### src/rtl/config_pkg.sv
// Shared constants, FSM state type, header layout and fabric slice offsets
// for the configuration loader.
package config_pkg;

    localparam int unsigned CFG_NUM_WORDS = 23;
    localparam int unsigned CFG_WORD_W    = 32;
    localparam logic [15:0] CFG_MAGIC     = 16'hC0F6;

    typedef enum logic [1:0] {
        ST_HDR    = 2'd0,
        ST_DATA   = 2'd1,
        ST_CSUM   = 2'd2,
        ST_COMMIT = 2'd3
    } cfg_state_e;

    // Header word layout: magic in the upper half, word count in the lower half.
    typedef struct packed {
        logic [15:0] magic;
        logic [15:0] num_words;
    } cfg_hdr_t;

    // Bit offsets into the flat configuration bus, used by the fabric slicers.
    localparam int unsigned SB_COMMON_LSB = 0;     // word 0 [15:0]
    localparam int unsigned SB_BIT0_LSB   = 32;    // word 1 [15:0]
    localparam int unsigned SB_BIT1_LSB   = 64;    // word 2 [15:0]
    localparam int unsigned SB_W          = 16;
    localparam int unsigned LUT_A_LSB     = 96;    // words 3/4
    localparam int unsigned LUT_C_LSB     = 160;   // words 5/6
    localparam int unsigned LUT_MEM_W     = 33;
    localparam int unsigned LUT_B_LSB     = 224;   // words 7..22
    localparam int unsigned LUT_B_STRIDE  = 64;    // two words per LUT-B
    localparam int unsigned LUT_B_COUNT   = 8;

    function automatic logic hdr_match(input cfg_hdr_t    hdr,
                                       input logic [15:0] magic,
                                       input logic [15:0] num_words);
        return (hdr.magic == magic) && (hdr.num_words == num_words);
    endfunction

endpackage

### src/rtl/cfg_shadow_buf.sv
// Shadow word buffer: NUM_WORDS x 32-bit registers written by index, cleared
// as a whole, read out as one flat bus (word i at bits [32*i+31:32*i]).
//   clk, rst_n : clock, async active-low reset
//   clr        : synchronous clear of all words
//   wr_en      : write wr_data into word wr_idx
//   rd_flat    : all words, flat
module cfg_shadow_buf #(
    parameter int unsigned NUM_WORDS = 23,
    parameter int unsigned IDX_W     = 5
) (
    input  logic                    clk,
    input  logic                    rst_n,
    input  logic                    clr,
    input  logic                    wr_en,
    input  logic [IDX_W-1:0]        wr_idx,
    input  logic [31:0]             wr_data,
    output logic [NUM_WORDS*32-1:0] rd_flat
);

    for (genvar g = 0; g < NUM_WORDS; g++) begin : g_word
        logic [31:0] word_q;

        always_ff @(posedge clk or negedge rst_n) begin
            if (!rst_n) begin
                word_q <= '0;
            end else if (clr) begin
                word_q <= '0;
            end else if (wr_en && (wr_idx == IDX_W'(g))) begin
                word_q <= wr_data;
            end
        end

        assign rd_flat[32*g +: 32] = word_q;
    end

endmodule

### src/rtl/config_loader.sv
// Framed configuration loader: header/length/XOR-checksum check, shadow
// assembly, atomic commit of the whole frame to cfg_frame.
//   clock, reset_n     : clock, async active-low reset
//   in_data/valid/ready: configuration word stream
//   cfg_abort          : drop the frame in progress
//   cfg_frame/valid    : committed configuration
//   cfg_done           : one-cycle commit pulse
//   cfg_err            : sticky error, cleared on commit
module config_loader
    import config_pkg::*;
#(
    parameter int unsigned NUM_WORDS = CFG_NUM_WORDS,
    parameter logic [15:0] MAGIC     = CFG_MAGIC
) (
    input  logic                    clock,
    input  logic                    reset_n,
    input  logic [31:0]             in_data,
    input  logic                    in_valid,
    output logic                    in_ready,
    input  logic                    cfg_abort,
    output logic [NUM_WORDS*32-1:0] cfg_frame,
    output logic                    cfg_valid,
    output logic                    cfg_done,
    output logic                    cfg_err
);

    localparam int unsigned CNT_W   = $clog2(NUM_WORDS);
    localparam int unsigned FRAME_W = NUM_WORDS * CFG_WORD_W;

    cfg_state_e         state_q;
    cfg_state_e         state_d;
    logic [CNT_W-1:0]   cnt_q;
    logic [31:0]        csum_q;
    logic [FRAME_W-1:0] shadow_flat;

    logic accept;
    logic hdr_ok;
    logic last_word;
    logic csum_ok;
    logic shadow_wr;
    logic shadow_clr;

    // Abort blocks acceptance so a word presented alongside it is dropped.
    assign in_ready   = (state_q != ST_COMMIT) && !cfg_abort;
    assign accept     = in_valid && in_ready;
    assign hdr_ok     = hdr_match(cfg_hdr_t'(in_data), MAGIC, 16'(NUM_WORDS));
    assign last_word  = (cnt_q == CNT_W'(NUM_WORDS - 1));
    assign csum_ok    = (in_data == csum_q);
    assign shadow_wr  = accept && (state_q == ST_DATA);
    assign shadow_clr = cfg_abort || (accept && (state_q == ST_CSUM) && !csum_ok);

    // State register.
    always_ff @(posedge clock or negedge reset_n) begin
        if (!reset_n) begin
            state_q <= ST_HDR;
        end else begin
            state_q <= state_d;
        end
    end

    // Next-state decode.
    always_comb begin
        state_d = state_q;
        if (cfg_abort) begin
            state_d = ST_HDR;
        end else begin
            unique case (state_q)
                ST_HDR:    if (accept && hdr_ok)    state_d = ST_DATA;
                ST_DATA:   if (accept && last_word) state_d = ST_CSUM;
                ST_CSUM:   if (accept)              state_d = csum_ok ? ST_COMMIT : ST_HDR;
                ST_COMMIT:                          state_d = ST_HDR;
                default:                            state_d = ST_HDR;
            endcase
        end
    end

    // Word counter and running XOR over data words.
    always_ff @(posedge clock or negedge reset_n) begin
        if (!reset_n) begin
            cnt_q  <= '0;
            csum_q <= '0;
        end else if (cfg_abort) begin
            cnt_q  <= '0;
            csum_q <= '0;
        end else if (accept && (state_q == ST_HDR) && hdr_ok) begin
            cnt_q  <= '0;
            csum_q <= '0;
        end else if (shadow_wr) begin
            cnt_q  <= cnt_q + CNT_W'(1);
            csum_q <= csum_q ^ in_data;
        end
    end

    cfg_shadow_buf #(
        .NUM_WORDS (NUM_WORDS),
        .IDX_W     (CNT_W)
    ) u_shadow (
        .clk     (clock),
        .rst_n   (reset_n),
        .clr     (shadow_clr),
        .wr_en   (shadow_wr),
        .wr_idx  (cnt_q),
        .wr_data (in_data),
        .rd_flat (shadow_flat)
    );

    // Committed frame and status flags; an abort in COMMIT cancels the commit.
    always_ff @(posedge clock or negedge reset_n) begin
        if (!reset_n) begin
            cfg_frame <= '0;
            cfg_valid <= 1'b0;
            cfg_done  <= 1'b0;
            cfg_err   <= 1'b0;
        end else begin
            cfg_done <= 1'b0;
            if ((state_q == ST_COMMIT) && !cfg_abort) begin
                cfg_frame <= shadow_flat;
                cfg_valid <= 1'b1;
                cfg_done  <= 1'b1;
                cfg_err   <= 1'b0;
            end else if (accept && (state_q == ST_HDR) && !hdr_ok) begin
                cfg_err <= 1'b1;
            end else if (accept && (state_q == ST_CSUM) && !csum_ok) begin
                cfg_err <= 1'b1;
            end
        end
    end

endmodule

### config.mk
export PLATFORM = ihp-sg13g2
export DESIGN_NAME = config_loader
export DESIGN_NICKNAME = d
export VERILOG_FILES = /design/src/rtl/config_pkg.sv /design/src/rtl/cfg_shadow_buf.sv /design/src/rtl/config_loader.sv
export SDC_FILE = /design/constraint.sdc
export NUM_CORES = 2
export LEC_CHECK = 0
export BUFFER_PORTS_ARGS = -buffer_cell sg13g2_buf_4
export CAP_MARGIN = 30
export CORE_MARGIN = 20
export CORE_UTILIZATION = 40
export DETAILED_ROUTE_END_ITERATION = 8
export PLACE_DENSITY = 0.65
export SETUP_SLACK_MARGIN = 0.1
export SYNTH_ARGS = -nofsm -noshare
export SYNTH_HDL_FRONTEND = slang
export SYNTH_SLANG_ARGS = --single-unit
### constraint.sdc
create_clock -name clock -period 3.5 [get_ports clock]
set_input_delay 0.175 -clock clock [delete_from_list [all_inputs] [get_ports clock]]
set_output_delay 0.175 -clock clock [all_outputs]
set_load 0.005 [all_outputs]
==> results.toml <==
[run_status]
run_status = "finished with violations"
violations = "max-fanout violations"

[global_route]
grt_pass1_vias = 45000
grt_antenna_before_repair = 5
overflow = 0
grt_usage = 0.109
grt_max_degree = 17
grt_pass1_wl_um = 413000

[synthesis]
post_synth_num_cell_types = 36
syn_inst = 5181
synth.net_count = 5217
post_synthesis_instance_area_um2 = 118000
yosysTopAreaCellShare = 0.627
share_of_the_yosys_chip_area_belonging_to_registers = 0.627
syn-mean-instance-area_um2 = 22.8
ys_seq_elements = 1514
post-synth-top-area-cell = "dfrbpq_1"
postSynth.topFlopCell = "dfrbpq_1"
ys_warn_count = 1
ys_top_cells_by_area = "dfrbpq_1 63%, mux2_1 11%, nand2_1 5.4%"

[sta]
final-max-slew-violation-count = 0
hold_viol = 0
rsz_0062_raised_after_global_routing = "false"
min_period_over_period = 0.771
finClkSkew_ns = 0.0177
fin_tns_setup_ns = 0
maxClockFrequency_ghz = 0.370
fin_hold_ws_ns = 0.270
finalCriticalPeriod_ns = 2.70
number_of_max_fanout_violations_in_the_final_report = 1
setup_ws_ns = 0.800
slew_headroom = 0.446
worst-slew-pin-transition_ns = 1.39
setup_violations = 0

[drt]
routed_length_on_metal2_um = 140000
count_of_routing_violations_after_the_opening_detailed_route_iteration = 2044
routed_wirelength_um = 297000
drc_errors = 0
route.metal4.wl_um = 6680
routed-wl-metal3_um = 151000
detailedRoute.firstPassIterationCount = 5
antenna_left = 0
viasPerCell = 6.39
route.vias.total = 42300
avgRoutedWirePerCell_um = 44.8

[layout]
highest_count_cells_in_the_layout_ignoring_fill_and_taps = "1514 x dfrbpq_1, 877 x nand2_1, 828 x buf_1"
leading_cell_type_in_the_layout_fill_and_taps_excluded = "dfrbpq_1"
layout-drive-gt1-share = 0.242
finalNonFillerCells = 6630
antenna_cells_inserted = 0
layout.nets = 6663
layout.core_utilization = 0.475
layout-area-overhead-vs-synth_pct = 18.0

[critical_path]
path_max_fanout = 8
critical_path_arrival_ns = 3.00
critical-path-top-delay-family = "simple AND/OR/NAND/NOR gates"
timing.critical_path.cells = "nor2b_2 > nand4_1 > nor2b_1 > buf_1 > buf_1 > nand2_1 > a21oi_1"
critical_path_buf_inv_count = 2
cp_common_cell = "buf_1"
startpoint_type = "flop"
timing.critical_path.slowest_stage_cell = "nand4_1"
critical_path.max_stage_delay_ns = 0.85
timing.critical_path.to_type = "flop"
worst_endpoint_required_time_ns = 3.80
critical_path_class = "reg2reg"

[placed_design]
post-place-cells = 6354
post-dp-hpwl_um = 232000
pre_cts_slack_ns = 0.763
placement.io_buffers = 775
gp_routability_congestion = 0.606

[cts]
clk_pin_slew_ns = 0.03
clockRootBuffer = "buf_16"
post_cts_resized = 0
cts.sink_count = 1514
cts-buffers-inserted = 239
clock_tree.htree_level_count = 5
clock_tree.buffer_depth = 4
worstSkewPairLatency_ns = 0.44
tritoncts = "done"

[pwr]
worst_ir_drop_vdd_v = 0.00868
leakagePower_nw = 10800
power_density_nw_per_um2 = 283

[floorplanning]
tap_cells = 0
design.core.area_um2 = 294000
die_area_um2 = 341000
floorplan.io_pins = 776
die_width_um = 584
floorplan.initialDensity = 0.403
die_y_um = 584
placement_rows = 143

[flow_run]
max_cap_viol_count = 0

[min_path]
hold_class = "in2async"
-- path summary, 6_finish.rpt --
path,slack (ns),depth (start not counted),from,endpoint
setup / recovery,0.80,7,state_q[0],u_shadow.g_word[4].word_q[6]
min in group clock,0.29,7,in_data[10],cfg_err
setup reg to reg,0.80,7,state_q[0],u_shadow.g_word[4].word_q[6]
hold / removal,0.27,2,reset_n,u_shadow.g_word[14].word_q[16]
hold reg to reg,0.30,1,cfg_valid,cfg_valid
max in group asynchronous,2.15,7,reset_n,cfg_frame[58]
-- routing by layer --
layer	vias up	GRT usage	share of wire
Metal5	-	0	0.00071
Metal4	30	0.00310	0.022
Metal3	681	0.202	0.51
Metal2	20300	0.233	0.47
Metal1	21300	-	-
-- layout make-up --
cell class                 count  area (um^2)
clock buffer                 242        11000
clock inverter                 2         12.7
inverter                       8         45.4
timing repair buffer        1676        18200
sequential                  1514        74200
fill                       15900       154000
multi-input combinational   3188        36200
-- synth_stat cells, types with 2 or more instances --
cell type	number
a21oi_1	530
a21oi_2	210
and2_1	8
and4_1	2
buf_1	85
buf_16	62
buf_2	173
buf_4	75
buf_8	76
dfrbpq_1	1514
inv_1	7
mux2_1	736
nand2_1	877
nand2b_1	6
nand2b_2	2
nand3_1	4
nand4_1	16
nor2_1	52
nor2_2	320
nor2b_1	325
nor2b_2	2
nor3_1	5
nor3_2	3
nor4_1	6
nor4_2	5
o21ai_1	3
or2_1	2
xnor2_1	37
xor2_1	31
-- metrics by stage --
stage	instance area [um^2]	total power, mW
after floorplan	118000	24.0
after global placement	128000	24.4
after detailed placement	128000	24.4
after CTS	140000	39.5
after global routing	140000	40.2
final	140000	39.5
-- where the power goes --
part	switching (mW)	internal, mW	total, mW
logic	0.638	0.136	0.775
registers	0.00199	23.4	23.4
clock network	5.24	10.0	15.3
-- state kept, by name, summed over array words and instances (netlist names) --
signal / cells
state_q: 2
u_shadow.g_word.word_q: 736
cfg_err: 1
cnt_q: 5
csum_q: 32
cfg_done: 1
cfg_valid: 1
cfg_frame: 736
-- what timing repair did --
| action | in CTS | in global routing |
|---|---|---|
| hold endpoints to repair | 86 | 0 |
| hold buffers | 32 | 0 |
| setup buffers | 0 | 0 |
-- logic make-up after synthesis --
group           after synthesis  synth area share
mux                         736             0.113
simple gates               1639             0.118
xor+xnor                     68           0.00835
compound gates              745            0.0669
flops                      1514             0.627
buf+inv                     479            0.0670
No activity file was read; power rests on OpenSTA's default activity.
